==> config.mk <==
export PLATFORM = asap7
export DESIGN_NAME = share_gen
export DESIGN_NICKNAME = d
export VERILOG_FILES = /design/src/rtl/share_gen.sv
export SDC_FILE = /design/constraint.sdc
export NUM_CORES = 1
export LEC_CHECK = 0
export CAP_MARGIN = 20
export CORE_ASPECT_RATIO = 0.9
export CORE_MARGIN = 3
export CORE_UTILIZATION = 60
export CORNER = TC
export CTS_CLUSTER_SIZE = 24
export DETAILED_ROUTE_END_ITERATION = 8
export DONT_BUFFER_PORTS = 1
export PLACE_DENSITY = 0.81
export SYNTH_ARGS = -nofsm -noshare
export SYNTH_HDL_FRONTEND = slang
export SYNTH_SLANG_ARGS = --single-unit
==> constraint.sdc <==
# times in ps, capacitances in fF
create_clock -name clk_i -period 330 [get_ports clk_i]
set_input_delay 16.5 -clock clk_i [delete_from_list [all_inputs] [get_ports clk_i]]
set_output_delay 16.5 -clock clk_i [all_outputs]
set_load 1 [all_outputs]
==> src/rtl/share_gen.sv <==
// share_gen: splits each secret word into two Boolean shares (X = secret ^ mask, Y = mask)
// and drives them, with a start pulse, to the first-order share reader.
// Revision 1.0
`default_nettype none

module share_gen #(
  parameter int                     BUSWIDTH     = 32,
  parameter int                     HOLD_CYCLES  = 2,
  parameter int                     DRAIN_CYCLES = 6,
  parameter logic [BUSWIDTH-1:0]    POLY         = 32'h80200003,
  parameter logic [BUSWIDTH-1:0]    RESET_SEED   = 32'h00000001
) (
  input  logic                clk_i,
  input  logic                rst_ni,
  input  logic [BUSWIDTH-1:0] data_i,
  input  logic                valid_i,
  output logic                ready_o,
  input  logic [BUSWIDTH-1:0] seed_i,
  input  logic                seed_we_i,
  output logic [BUSWIDTH-1:0] X_o,
  output logic [BUSWIDTH-1:0] Y_o,
  output logic                start_o,
  output logic                busy_o
);

  localparam logic [3:0] c_HOLD_M1  = 4'(HOLD_CYCLES - 1);
  localparam logic [3:0] c_DRAIN_M1 = 4'(DRAIN_CYCLES - 1);

  typedef enum logic [1:0] {
    S_IDLE  = 2'd0,
    S_DRIVE = 2'd1,
    S_DRAIN = 2'd2
  } state_t;

  state_t              r_state;
  logic [3:0]          r_cnt;
  logic [BUSWIDTH-1:0] r_lfsr;
  logic [BUSWIDTH-1:0] r_x;
  logic [BUSWIDTH-1:0] r_y;
  logic                r_start;
  logic                r_busy;
  logic                r_ready;

  logic [BUSWIDTH-1:0] w_seed_val;
  logic [BUSWIDTH-1:0] w_lfsr_base;
  logic [BUSWIDTH-1:0] w_mask;

  function automatic logic [BUSWIDTH-1:0] f_step(input logic [BUSWIDTH-1:0] s);
    return s[0] ? ((s >> 1) ^ POLY) : (s >> 1);
  endfunction

  // A zero seed would lock the LFSR, so it falls back to RESET_SEED.
  assign w_seed_val  = (seed_i == '0) ? RESET_SEED : seed_i;
  assign w_lfsr_base = seed_we_i ? w_seed_val : r_lfsr;
  assign w_mask      = f_step(w_lfsr_base);

  always_ff @(posedge clk_i or negedge rst_ni) begin
    if (!rst_ni) begin
      r_state <= S_IDLE;
      r_cnt   <= 4'd0;
      r_lfsr  <= RESET_SEED;
      r_x     <= '0;
      r_y     <= '0;
      r_start <= 1'b0;
      r_busy  <= 1'b0;
      r_ready <= 1'b1;
    end else begin
      case (r_state)
        S_IDLE: begin
          if (valid_i) begin
            r_lfsr  <= w_mask;
            r_x     <= data_i ^ w_mask;
            r_y     <= w_mask;
            r_start <= 1'b1;
            r_busy  <= 1'b1;
            r_ready <= 1'b0;
            r_cnt   <= c_HOLD_M1;
            r_state <= S_DRIVE;
          end else if (seed_we_i) begin
            r_lfsr <= w_seed_val;
          end
        end
        S_DRIVE: begin
          if (r_cnt == 4'd0) begin
            r_start <= 1'b0;
            r_cnt   <= c_DRAIN_M1;
            r_state <= S_DRAIN;
          end else begin
            r_cnt <= r_cnt - 4'd1;
          end
        end
        S_DRAIN: begin
          // Shares stay held here: the reader latches once more as start falls.
          if (r_cnt == 4'd0) begin
            r_x     <= '0;
            r_y     <= '0;
            r_busy  <= 1'b0;
            r_ready <= 1'b1;
            r_state <= S_IDLE;
          end else begin
            r_cnt <= r_cnt - 4'd1;
          end
        end
        default: begin
          r_state <= S_IDLE;
          r_start <= 1'b0;
          r_busy  <= 1'b0;
          r_ready <= 1'b1;
          r_x     <= '0;
          r_y     <= '0;
        end
      endcase
    end
  end

  assign X_o     = r_x;
  assign Y_o     = r_y;
  assign start_o = r_start;
  assign busy_o  = r_busy;
  assign ready_o = r_ready;

endmodule

`default_nettype wire

# Word-level counts from Yosys, hierarchy flattened
# Index checks and enable logic that the tools add are counted.
[classes] n_addsub=1 muxes=24 n_eq_ne=6 bitwise_logic=4 reduce_logical=8
[ops] op="32-bit two-way mux" count=7
[ops] op="32-bit case mux with 3 select lines" count=2
[ops] op="32-bit zero test" count=1
[ops] op="32-bit XOR" count=1
[ops] op="4-bit two-way mux" count=3
[ops] op="4-bit case mux with 3 select lines" count=1
[ops] op="3-bit AND reduction" count=4
[ops] op="1-bit case mux with 3 select lines" count=3
[ops] op="2-bit != test (second input constant)" count=4
[ops] op="2-bit two-way mux" count=3
[ops] op="2-bit case mux with 3 select lines" count=1
[ops] op="4-bit zero test" count=1
[ops] op="1-bit two-way mux" count=4
[ops] op="3-bit inverter with 4-bit output" count=1
[ops] op="4-bit by 1-bit subtractor with 4-bit output (second input constant)" count=1
[ops] op="3-bit nonzero test" count=1
[ops] op="2-bit by 1-bit equality test with 1-bit output (second input constant)" count=1
[ops] op="2-bit equality test (second input constant)" count=1
[ops] op="2-bit zero test" count=1
[ops] op="1-bit inverter" count=2
[totals] inputBits=68 out_inout_bits=67 elab_cells=51 reg_bits=105

# Logic depth before layout (Yosys ltp)
# Gate-level depths: netlist of run 1.
[depth] word_depth=8 depth_mapped=8 ltp_nobuf=6

# Worst setup path after synthesis of run 1
# No wires, ideal clock.
[synth_path] path_kind="register -> register" start="reg r_state[1]" end="reg r_x[21], in the netlist X_o[21]" path_buffers=2 setup_ps=27.2 t_required_ps=302.8 path_stages_with_launch=9 slack_ps=45.6 period_less_slack_ps=284.4 arrival_ps=257.2 cell_sequence="DFFASRHQNx1 BUFx2 AND3x1 BUFx2 AND3x1 AND3x1 INVx1 OA211x2 NAND3x1"
[synth_via] elab_chain_len=3 elab_cells_between_ends=8 cone_classes="eq/ne: 4; mux: 1; bitwise: 1; reduce/logical: 2"
[synth_lines] item="from (decl)" line_no="35" text="state_t r_state;"
[synth_lines] item="from (signal assigned)" line_no="59" text="r_state <= S_IDLE;"
[synth_lines] item="from (signal assigned)" line_no="78" text="r_state <= S_DRIVE;"
[synth_lines] item="from (signal assigned)" line_no="87" text="r_state <= S_DRAIN;"
[synth_lines] item="2-bit equality test (tied with other cells)" line_no="68" text="case (r_state)"
[synth_lines] item="2-bit != test (no source line) / 1-bit inverter (equally long branches)"
[synth_lines] item="3-bit AND reduction (no source line)"
[synth_lines] item="to (signal assigned)" line_no="72" text="r_x <= data_i ^ w_mask;"
[synth_lines] item="to (decl)" line_no="38" text="logic [BUSWIDTH-1:0] r_x;"
# Parallel ways exist; a longest one is shown, timed or not.
# A chain may end at the register's enable or synchronous reset.

# Worst setup path after layout of run 1
# Same ends and word-level chain as after synthesis.

==> results of run 1 <==
critical path: stages (launching register included):
cell         delay [ps]
DFFASRHQNx1          78
AND2x2               42
NAND2x1              41
AO21x1               34
OR3x1                29
OA211x2              37
NAND3x1              18
BUFx2                21
cells by family (layout without fill, tap and decap cells):
kind of cell | after synthesis | in the layout | synth area share
and+or+nand+nor | 175 | 175 | 0.1751
AOI/OAI and AO/OA | 185 | 185 | 0.2230
xor gates and xnor gates | 35 | 35 | 0.06251
buffers and inverters | 172 | 366 | 0.09908
other | 1 | 105 | 0.0004833
DFF | 105 | 105 | 0.4398
sequential cells by signal, indices dropped and copies added, names as in the netlist:
signal,flops
r_lfsr,32
X_o,32
busy_o,1
Y_o,32
r_cnt,4
ready_o,1
r_state,2
start_o,1
layer usage:
metal  share of wire  track usage
M7                 0            0
M6                 0            0
M5             0.066      0.03553
M4              0.17      0.04337
M3              0.48       0.1635
M2              0.29       0.1711
how the worst min path moves through the flow:
stage	start	slack, ps	depth (start not counted)	end
finish	seed_we_i	3	3	Y_o[29]
global route	seed_we_i	-1	3	Y_o[29]
CTS	seed_i[17]	-30	3	Y_o[16]
detailed placement	rst_ni	0.4	0	Y_o[31]
global placement	rst_ni	0.7	0	X_o[31]
floorplan	rst_ni	-10	0	r_lfsr[0]
per-stage QoR:
step,area (sq um),hold slack [ps]
final,112.3,3.138
after global routing,112.3,-1.301
after CTS,109.6,-29.59
after detailed placement,95.44,0.4162
after global placement,95.44,0.7124
after floorplan,95.05,-10.17
synthesized netlist by cell type (6+ instances only):
cell	instances	area (sq um)
AND2x2	10	0.8748
AND3x1	8	0.6998
AO21x1	40	3.499
BUFx2	42	3.062
DFFASRHQNx1	105	39.80
INVx1	129	5.642
NAND2x1	65	5.686
OA211x2	36	4.199
OA21x2	35	3.572
OAI21x1	59	6.882
OAI22x1	6	0.8748
OR3x1	60	5.249
OR4x1	8	0.8165
XOR2x2	27	4.330
placed cells by master (no fill, tap or decap), drive strengths merged, types with 2 or more instances in the layout:
cell type  count
BUF          231
INV          135
DFFASRHQN    105
TIEHI        105
NAND2         65
OR3           60
OAI21         59
AO21          41
OA211         36
OA21          35
XOR2          29
AND2          10
OR4            9
AND3           8
OAI22          6
XNOR2          6
AND4           5
NOR2           5
OR2            5
OR5            4
AND5           2
AOI21          2
NAND3          2
AOI22          2
AO22           2
power groups by stage:
stage	Combinational, W	Clock (W)	Sequential [W]
finish	0.00104	0.000198	0.000694
global route	0.00109	0.000207	0.000700
CTS	0.00101	0.000198	0.000690
detailed placement	0.000845	0	0.000700
global placement	0.000830	0	0.000697
floorplan	0.000769	0	0.000682
final cells by class:
cell class	instances	area share
tie	105	0.04089
inverter	129	0.05036
sequential	105	0.3544
multi-input combinational	395	0.3711
clock buffer	10	0.008827
timing repair buffer	221	0.1480
tap	84	0.02181
clock inverter	6	0.004673
==> run metrics, run 1 <==
Async SR Flop Fraction 1.000; largest net degree at the start of global routing between 100 and 150; CTS max path bufs 2; Final Slew Violations 0; Detail Placement HPWL approximately 1.7 mm; number of DRC markers in iteration 0 271; Worst setup SP type register; Tot GR Track Use 0.08428; register area 39.80 sq um; n_diodes 0; total power 0.001928 W; final core occ 0.7675; CP Launch Point r_state[1]; min Tclk post-route 316.8 ps; Net Switching 0.0007659 W; Max Clock Skew between 5 and 6 ps; die height 17.65 um; share of layout cells above drive strength 1 0.3687; DIE WIDTH 18.95 um; PnR worst setup slack 13.20 ps; Num CTS Buffers 9; CTS tree built; die area 334.4 sq um; initial core utilization 0.6184; Synth Warn # 1; Post-Synthesis Cells approximately 670; register share of total power 0.360; clock transition at the registers of the reported paths 32 ps; Syn Area/Cell 0.1345 sq um; Post-DRT Antenna Nets 0; total length of routed M4 wires approximately 410 um; routed wire length 2.481 mm; routed vias/inst ~7.2; FP Rows 42; power share of the clock group 0.103; outcome complete, no violations; Clock Latency Late Sink 69 ps; post-synthesis sequential area ratio 0.4398; # setup viols final 0; vias in the first global route 6673; final global-route overflow total 0; Multi-input gate area 41.68 sq um; IO Pins 135; DRT Pass-1 Iters 4; Final Cycle Share 0.9600; Post-synth top flop DFFASRHQNx1; Layout Cells excl Fill 1055; capture point of the worst path X_o[21]; HP Class primary input to register; count of unique library cells instantiated by Yosys 32; RSZ-0062 raised after global routing no; Core ar. roughly 150 sq um; post-placement cell count 831; PortBufs 0; critical path class register to register; crit path capture type register; Mapped Area 90.50 sq um; post-CTS setup buffers 0; CP arrival between 300 and 400 ps; total clock sinks about 110; Crit path required time 384 ps; Worst-Margin Slew between 200 and 300 ps; fillers about 680; Int Pwr approximately 0.0012 W; Comb power frac 0.538; # DRC 0; Hold Fails Final Rpt 0; setup TNS 0 ps; R2R setup slack 13 ps; WL/cell ~2.4 um; Layout area overhead 24.12%; global placement routability congestion approximately 0.57; worst reg-to-reg path cell count 7; vias 7617; hold_buf cts 171; leakage 75.36 nW; Root Buffer BUFx4; Peak supply drop 6527 uV; Routed M2 length 724 um; FF+latch count, synth 105; max frequency approximately 3200 MHz; Switching Fraction 0.3972; reg-to-reg endpoint X_o[21]; Max-slew headroom 0.07600; nets 1034; # Max-Cap Violations 0; Critical Path Fanout Max 13; M3 WL 1.180 mm; Power Dens Cells 17170 nW/um^2; pre-CTS setup slack 28.89 ps; first-pass GRT wire length 3.605 mm; FF-to-FF Start r_state[1]; H-tree levels 3
Power figures use the tool's default switching activity.
==> inputs of run 2 (changes only) <==
--- a/config.mk
+++ b/config.mk
@@ -6,14 +6,16 @@
 export NUM_CORES = 1
 export LEC_CHECK = 0
 export CAP_MARGIN = 20
+export CELL_PAD_IN_SITES_DETAIL_PLACEMENT = 1
+export CELL_PAD_IN_SITES_GLOBAL_PLACEMENT = 1
 export CORE_ASPECT_RATIO = 0.9
 export CORE_MARGIN = 3
-export CORE_UTILIZATION = 60
+export CORE_UTILIZATION = 50
 export CORNER = TC
 export CTS_CLUSTER_SIZE = 24
 export DETAILED_ROUTE_END_ITERATION = 8
 export DONT_BUFFER_PORTS = 1
-export PLACE_DENSITY = 0.81
+export PLACE_DENSITY = 0.85
 export SYNTH_ARGS = -nofsm -noshare
 export SYNTH_HDL_FRONTEND = slang
 export SYNTH_SLANG_ARGS = --single-unit
==> run metrics, run 2 (same netlist as run 1, synthesis figures left out) <==
outcome complete, no violations (unchanged); DIE WIDTH 20.18 um (was 18.95 um); crit path capture type register (unchanged); FP Rows 46 (was 42); nets 1029 (was 1034); Worst setup SP type register (unchanged); total power 0.001950 W (was 0.001928 W); routed vias/inst 7.232 (was 7.220); min Tclk post-route 320.2 ps (was 316.8 ps); final global-route overflow total 0 (unchanged); Max Clock Skew 5.481 ps (was 5.627 ps); CTS tree built (unchanged); Critical Path Fanout Max 34 (was 13); vias 7637 (was 7617); Final Slew Violations 0 (unchanged); die height 18.76 um (was 17.65 um); share of layout cells above drive strength 1 0.3641 (was 0.3687); Final Cycle Share 0.9702 (was 0.9600); # setup viols final 0 (unchanged); Detail Placement HPWL 1.778 mm (was 1.657 mm); routed wire length 2.846 mm (was 2.481 mm); RSZ-0062 raised after global routing no (unchanged); # Max-Cap Violations 0 (unchanged); clock transition at the registers of the reported paths 32 ps (about the same); CTS max path bufs 2 (unchanged); first-pass GRT wire length 4.129 mm (was 3.605 mm); Post-DRT Antenna Nets 0 (unchanged); Tot GR Track Use 0.08640 (was 0.08428); commonest non-fill, non-tap cell in the layout BUFx2 (unchanged); critical path class register to register (unchanged); die area 378.7 sq um (was 334.4 sq um); setup TNS 0 ps (unchanged); Power Dens Cells 17370 nW/um^2 (was 17170 nW/um^2); PortBufs 0 (unchanged); global placement routability congestion 0.5528 (was 0.5673); CP arrival 371 ps (about the same); WL/cell 2.695 um (was 2.352 um); Crit path required time 381 ps (was 384 ps); Num CTS Buffers 9 (unchanged); initial core utilization 0.5150 (was 0.6184); Layout area overhead 24.07% (was 24.12%); number of DRC markers in iteration 0 232 (was 271); n_diodes 0 (unchanged); Root Buffer BUFx4 (unchanged); Max-slew headroom 0.4689 (was 0.07600); Routed M2 length 893 um (was 724 um); Peak supply drop 6312 uV (was 6527 uV); M3 WL 1.387 mm (was 1.180 mm); leakage 75.22 nW (was 75.36 nW); Core ar. 175.7 sq um (was 146.4 sq um); max frequency 3123 MHz (was 3157 MHz); Worst-Margin Slew 169.9 ps (was 295.7 ps); HP Class primary input to register (unchanged); vias in the first global route 7089 (was 6673); # DRC 0 (unchanged); largest net degree at the start of global routing 104 (unchanged); total length of routed M4 wires 384 um (was 412 um); IO Pins 135 (unchanged); Hold Fails Final Rpt 0 (unchanged); H-tree levels 3 (unchanged); Clock Latency Late Sink 68 ps (was 69 ps); total clock sinks 105 (unchanged); DRT Pass-1 Iters 4 (unchanged); most frequent cells in the layout BUFx2 (202), INVx1 (128), DFFASRHQNx1 (105), TIEHIx1 (105), NAND2x1 (65) (was BUFx2 (207), INVx1 (128), DFFASRHQNx1 (105), TIEHIx1 (105), NAND2x1 (65))
-- run 2: where the power goes --
group	switching (W)	total, W	internal (W)
logic	0.000539	0.00105	0.000509
registers	0.000112	0.000699	0.000587
clock network	0.000122	0.000202	0.0000804
-- run 2: per-stage QoR --
| step | std cells | hold slack (ps) | instance area [sq um] | utilization | setup WS, ps |
|---|---|---|---|---|---|
| floorplan | 777 | -10.17 | 95.05 | - | 45.59 |
| global placement | 839 | 1.401 | 95.73 | 0.5448 | 33.62 |
| detailed placement | 839 | 0.09178 | 95.73 | 0.5448 | 29.58 |
| CTS | 1024 | -26.30 | 109.9 | 0.6257 | 21.00 |
| global route | 1056 | 0.3618 | 112.3 | 0.6390 | 0.07575 |
| finish | 1056 | 4.023 | 112.3 | 0.6390 | 9.838 |
-- run 2: layer usage --
layer,up-vias,GRT usage,part of all wire
M7,-,0,0
M5,2,0.03201,0.064
M4,117,0.04088,0.13
M2,4262,0.1697,0.31
M3,592,0.1782,0.49
M1,2664,-,-
M6,0,0,0
-- run 2: critical path, stage by stage (launching register included) --
cell and delay, ps:
DFFASRHQNx1 82, BUFx3 32, INVx1 20, OA21x2 34
BUFx3 45, OR3x1 44, OAI21x1 10, BUFx2 24
-- run 2: final timing paths --
kind                                  from         to  slack (ps)  cells after the start
worst max-delay path            r_state[0]    Y_o[12]          10                      7
worst min-delay path             seed_i[1]     Y_o[0]           4                      5
worst max register to register  r_state[0]    Y_o[12]          10                      7
worst min register to register      Y_o[1]     Y_o[1]          57                      1
max in group asynchronous           rst_ni    Y_o[14]         246                      5
min in group asynchronous           rst_ni  r_lfsr[0]           8                      5
-- run 2: cell type report --
| class | count | area, sq um |
|---|---|---|
| Tie cell | 105 | 4.593 |
| Inverter | 129 | 5.657 |
| Multi-Input combinational cell | 395 | 41.68 |
| Fill cell | 1362 | 63.44 |
| Clock buffer | 12 | 1.400 |
| Clock inverter | 2 | 0.1458 |
| Tap cell | 92 | 2.683 |
| Timing Repair Buffer | 216 | 16.32 |
| Sequential cell | 105 | 39.80 |
-- run 2: what timing repair did --
action,in CTS,in global routing
hold buffers,171,32
endpoints found under the setup margin,0,0
hold endpoints to repair,176,15
setup buffers,0,0
==> inputs of run 3 (changes only) <==
--- a/config.mk
+++ b/config.mk
@@ -15,6 +15,7 @@
 export CTS_CLUSTER_SIZE = 24
 export DETAILED_ROUTE_END_ITERATION = 8
 export DONT_BUFFER_PORTS = 1
+export MAX_ROUTING_LAYER = M5
 export PLACE_DENSITY = 0.85
 export SYNTH_ARGS = -nofsm -noshare
 export SYNTH_HDL_FRONTEND = slang
==> run metrics, run 3 (same netlist as run 1, synthesis figures left out) <==
outcome complete, no violations (unchanged); final hold slack 4.847 ps (was 4.023 ps); WL/cell 2.731 um (was 2.695 um); Switching Fraction 0.3946 (was 0.3964); # DRC 0 (unchanged); most frequent cells in the layout BUFx2 (202), INVx1 (128), DFFASRHQNx1 (105), TIEHIx1 (105), NAND2x1 (65) (unchanged); Peak supply drop 6092 uV (was 6312 uV); Root Buffer BUFx4 (unchanged); hold path startpoint seed_we_i (was seed_i[1]); Worst setup SP type register (unchanged); Clock Latency Late Sink 69 ps (was 68 ps); number of DRC markers in iteration 0 228 (was 232); Max-slew headroom 0.2552 (was 0.4689); vias in the first global route 6990 (was 7089); Int Pwr 0.001195 W (was 0.001177 W); DRT Pass-1 Iters 6 (was 4); max frequency 3151 MHz (was 3123 MHz); crit path capture type register (unchanged); Power Dens Cells 17540 nW/um^2 (was 17370 nW/um^2); setup TNS 0 ps (unchanged); CTS max path bufs 2 (unchanged); Tot GR Track Use 0.1131 (was 0.08640); min Tclk post-route 317.3 ps (was 320.2 ps); RSZ-0062 raised after global routing no (unchanged); clock transition at the registers of the reported paths 29 ps (was 32 ps); Crit path required time 383 ps (was 381 ps); largest net degree at the start of global routing 104 (unchanged); total clock sinks 105 (unchanged); global placement routability congestion 0.6067 (was 0.5528); critical path class register to register (unchanged); Critical Path Fanout Max 34 (unchanged); die area 378.7 sq um (unchanged); HP Class primary input to register (unchanged); Final Cycle Share 0.9616 (was 0.9702); power share of the clock group 0.113 (was 0.104); H-tree levels 3 (unchanged); Final Slew Violations 0 (unchanged); share of layout cells above drive strength 1 0.3648 (was 0.3641); first-pass GRT wire length 4.131 mm (was 4.129 mm); CTS tree built (unchanged); Core ar. 175.7 sq um (unchanged); reg-to-reg endpoint Y_o[12] (unchanged); Post-DRT Antenna Nets 0 (unchanged); FP Rows 46 (unchanged); Num CTS Buffers 9 (unchanged); Worst-Margin Slew 238.3 ps (was 169.9 ps); CP arrival 370 ps (was 371 ps); fillers 1357 (was 1362); Hold Fails Final Rpt 0 (unchanged); Layout area overhead 24.38% (was 24.07%); vias 7562 (was 7637); routed vias/inst 7.154 (was 7.232); R2R setup slack 13 ps (was 10 ps); routed wire length 2.887 mm (was 2.846 mm); CP Launch Point r_state[0] (unchanged); leakage 75.61 nW (was 75.22 nW); IO Pins 135 (unchanged); die height 18.76 um (unchanged); n_diodes 0 (unchanged); final core occ 0.6406 (was 0.6390); # setup viols final 0 (unchanged); worst reg-to-reg path cell count 7 (unchanged); total power 0.001974 W (was 0.001950 W); worst hold endpoint Y_o[7] (was Y_o[0]); Detail Placement HPWL 1.785 mm (was 1.778 mm); Comb power frac 0.533 (was 0.538); # Max-Cap Violations 0 (unchanged); register share of total power 0.354 (was 0.359); commonest non-fill, non-tap cell in the layout BUFx2 (unchanged); DIE WIDTH 20.18 um (unchanged); FF-to-FF Start r_state[0] (unchanged); Net Switching 0.0007790 W (was 0.0007730 W); nets 1029 (unchanged); hold depth 3 (was 5); Max Clock Skew 5.413 ps (was 5.481 ps); PortBufs 0 (unchanged); initial core utilization 0.5150 (unchanged); final global-route overflow total 0 (unchanged)
[run 3: cell types whose count changed in the layout (fill, tap and decap cells not counted)]
cell   previous run  this run
BUFx8             2         4
INVx3             2         1
[run 3: worst max-delay path by stage]
stage / to / slack [ps] / depth (start not counted)
after floorplan: X_o[21] / 46 / 8
after global placement: Y_o[1] / 33 / 6
after detailed placement: X_o[31] / 30 / 6
after CTS: Y_o[12] / 23 / 7
after global routing: Y_o[12] / 4 / 7
final: Y_o[12] / 13 / 7
[run 3: cell type report]
class                           count  area [sq um]  share of cell area
Multi-Input combinational cell    395         41.68              0.3703
Sequential cell                   105         39.80              0.3536
Timing Repair Buffer              216         16.32              0.1449
Inverter                          129         5.657             0.05026
Tie cell                          105         4.593             0.04080
Tap cell                           92         2.683             0.02383
Clock buffer                       14         1.750             0.01554
Clock inverter                      1       0.07290           0.0006477
[run 3: power groups by stage]
stage | logic [W] | clock network (W) | registers [W]
2_1_floorplan | 0.000769 | 0 | 0.000682
3_3_place_gp | 0.000832 | 0 | 0.000698
3_5_place_dp | 0.000855 | 0 | 0.000703
4_1_cts | 0.00102 | 0.000222 | 0.000693
5_1_grt | 0.00110 | 0.000234 | 0.000708
6_report | 0.00105 | 0.000222 | 0.000700
[run 3: critical path, stage by stage (launching register included)]
cell,delay [ps]
DFFASRHQNx1,81
BUFx3,32
INVx1,20
OA21x2,34
BUFx3,43
OR3x1,44
OAI21x1,10
BUFx2,25
[run 3: per-stage QoR]
stage	instances	instance area [sq um]	worst slack, ps
after floorplan	777	95.05	45.59
after global placement	839	95.73	33.44
after detailed placement	839	95.73	29.72
after CTS	1027	110.4	23.30
after global routing	1057	112.6	3.780
final	1057	112.6	12.66
[run 3: what timing repair did]
item                                   CTS  global route
hold buffers                           173            30
setup endpoints to repair                0             0
setup buffers                            0             0
endpoints found under the hold margin  176            14
[run 3: metal layers]
metal / part of all wire / GRT usage / routed length [um] / up-vias
M1: - / - / - / 2666
M3: 0.50 / 0.1844 / 1453 / 605
M4: 0.13 / 0.04159 / 373 / 108
M2: 0.31 / 0.1664 / 884 / 4183
M6: 0 / - / 0 / 0
M5: 0.061 / 0.03020 / 175 / 0
M7: 0 / - / 0 / -
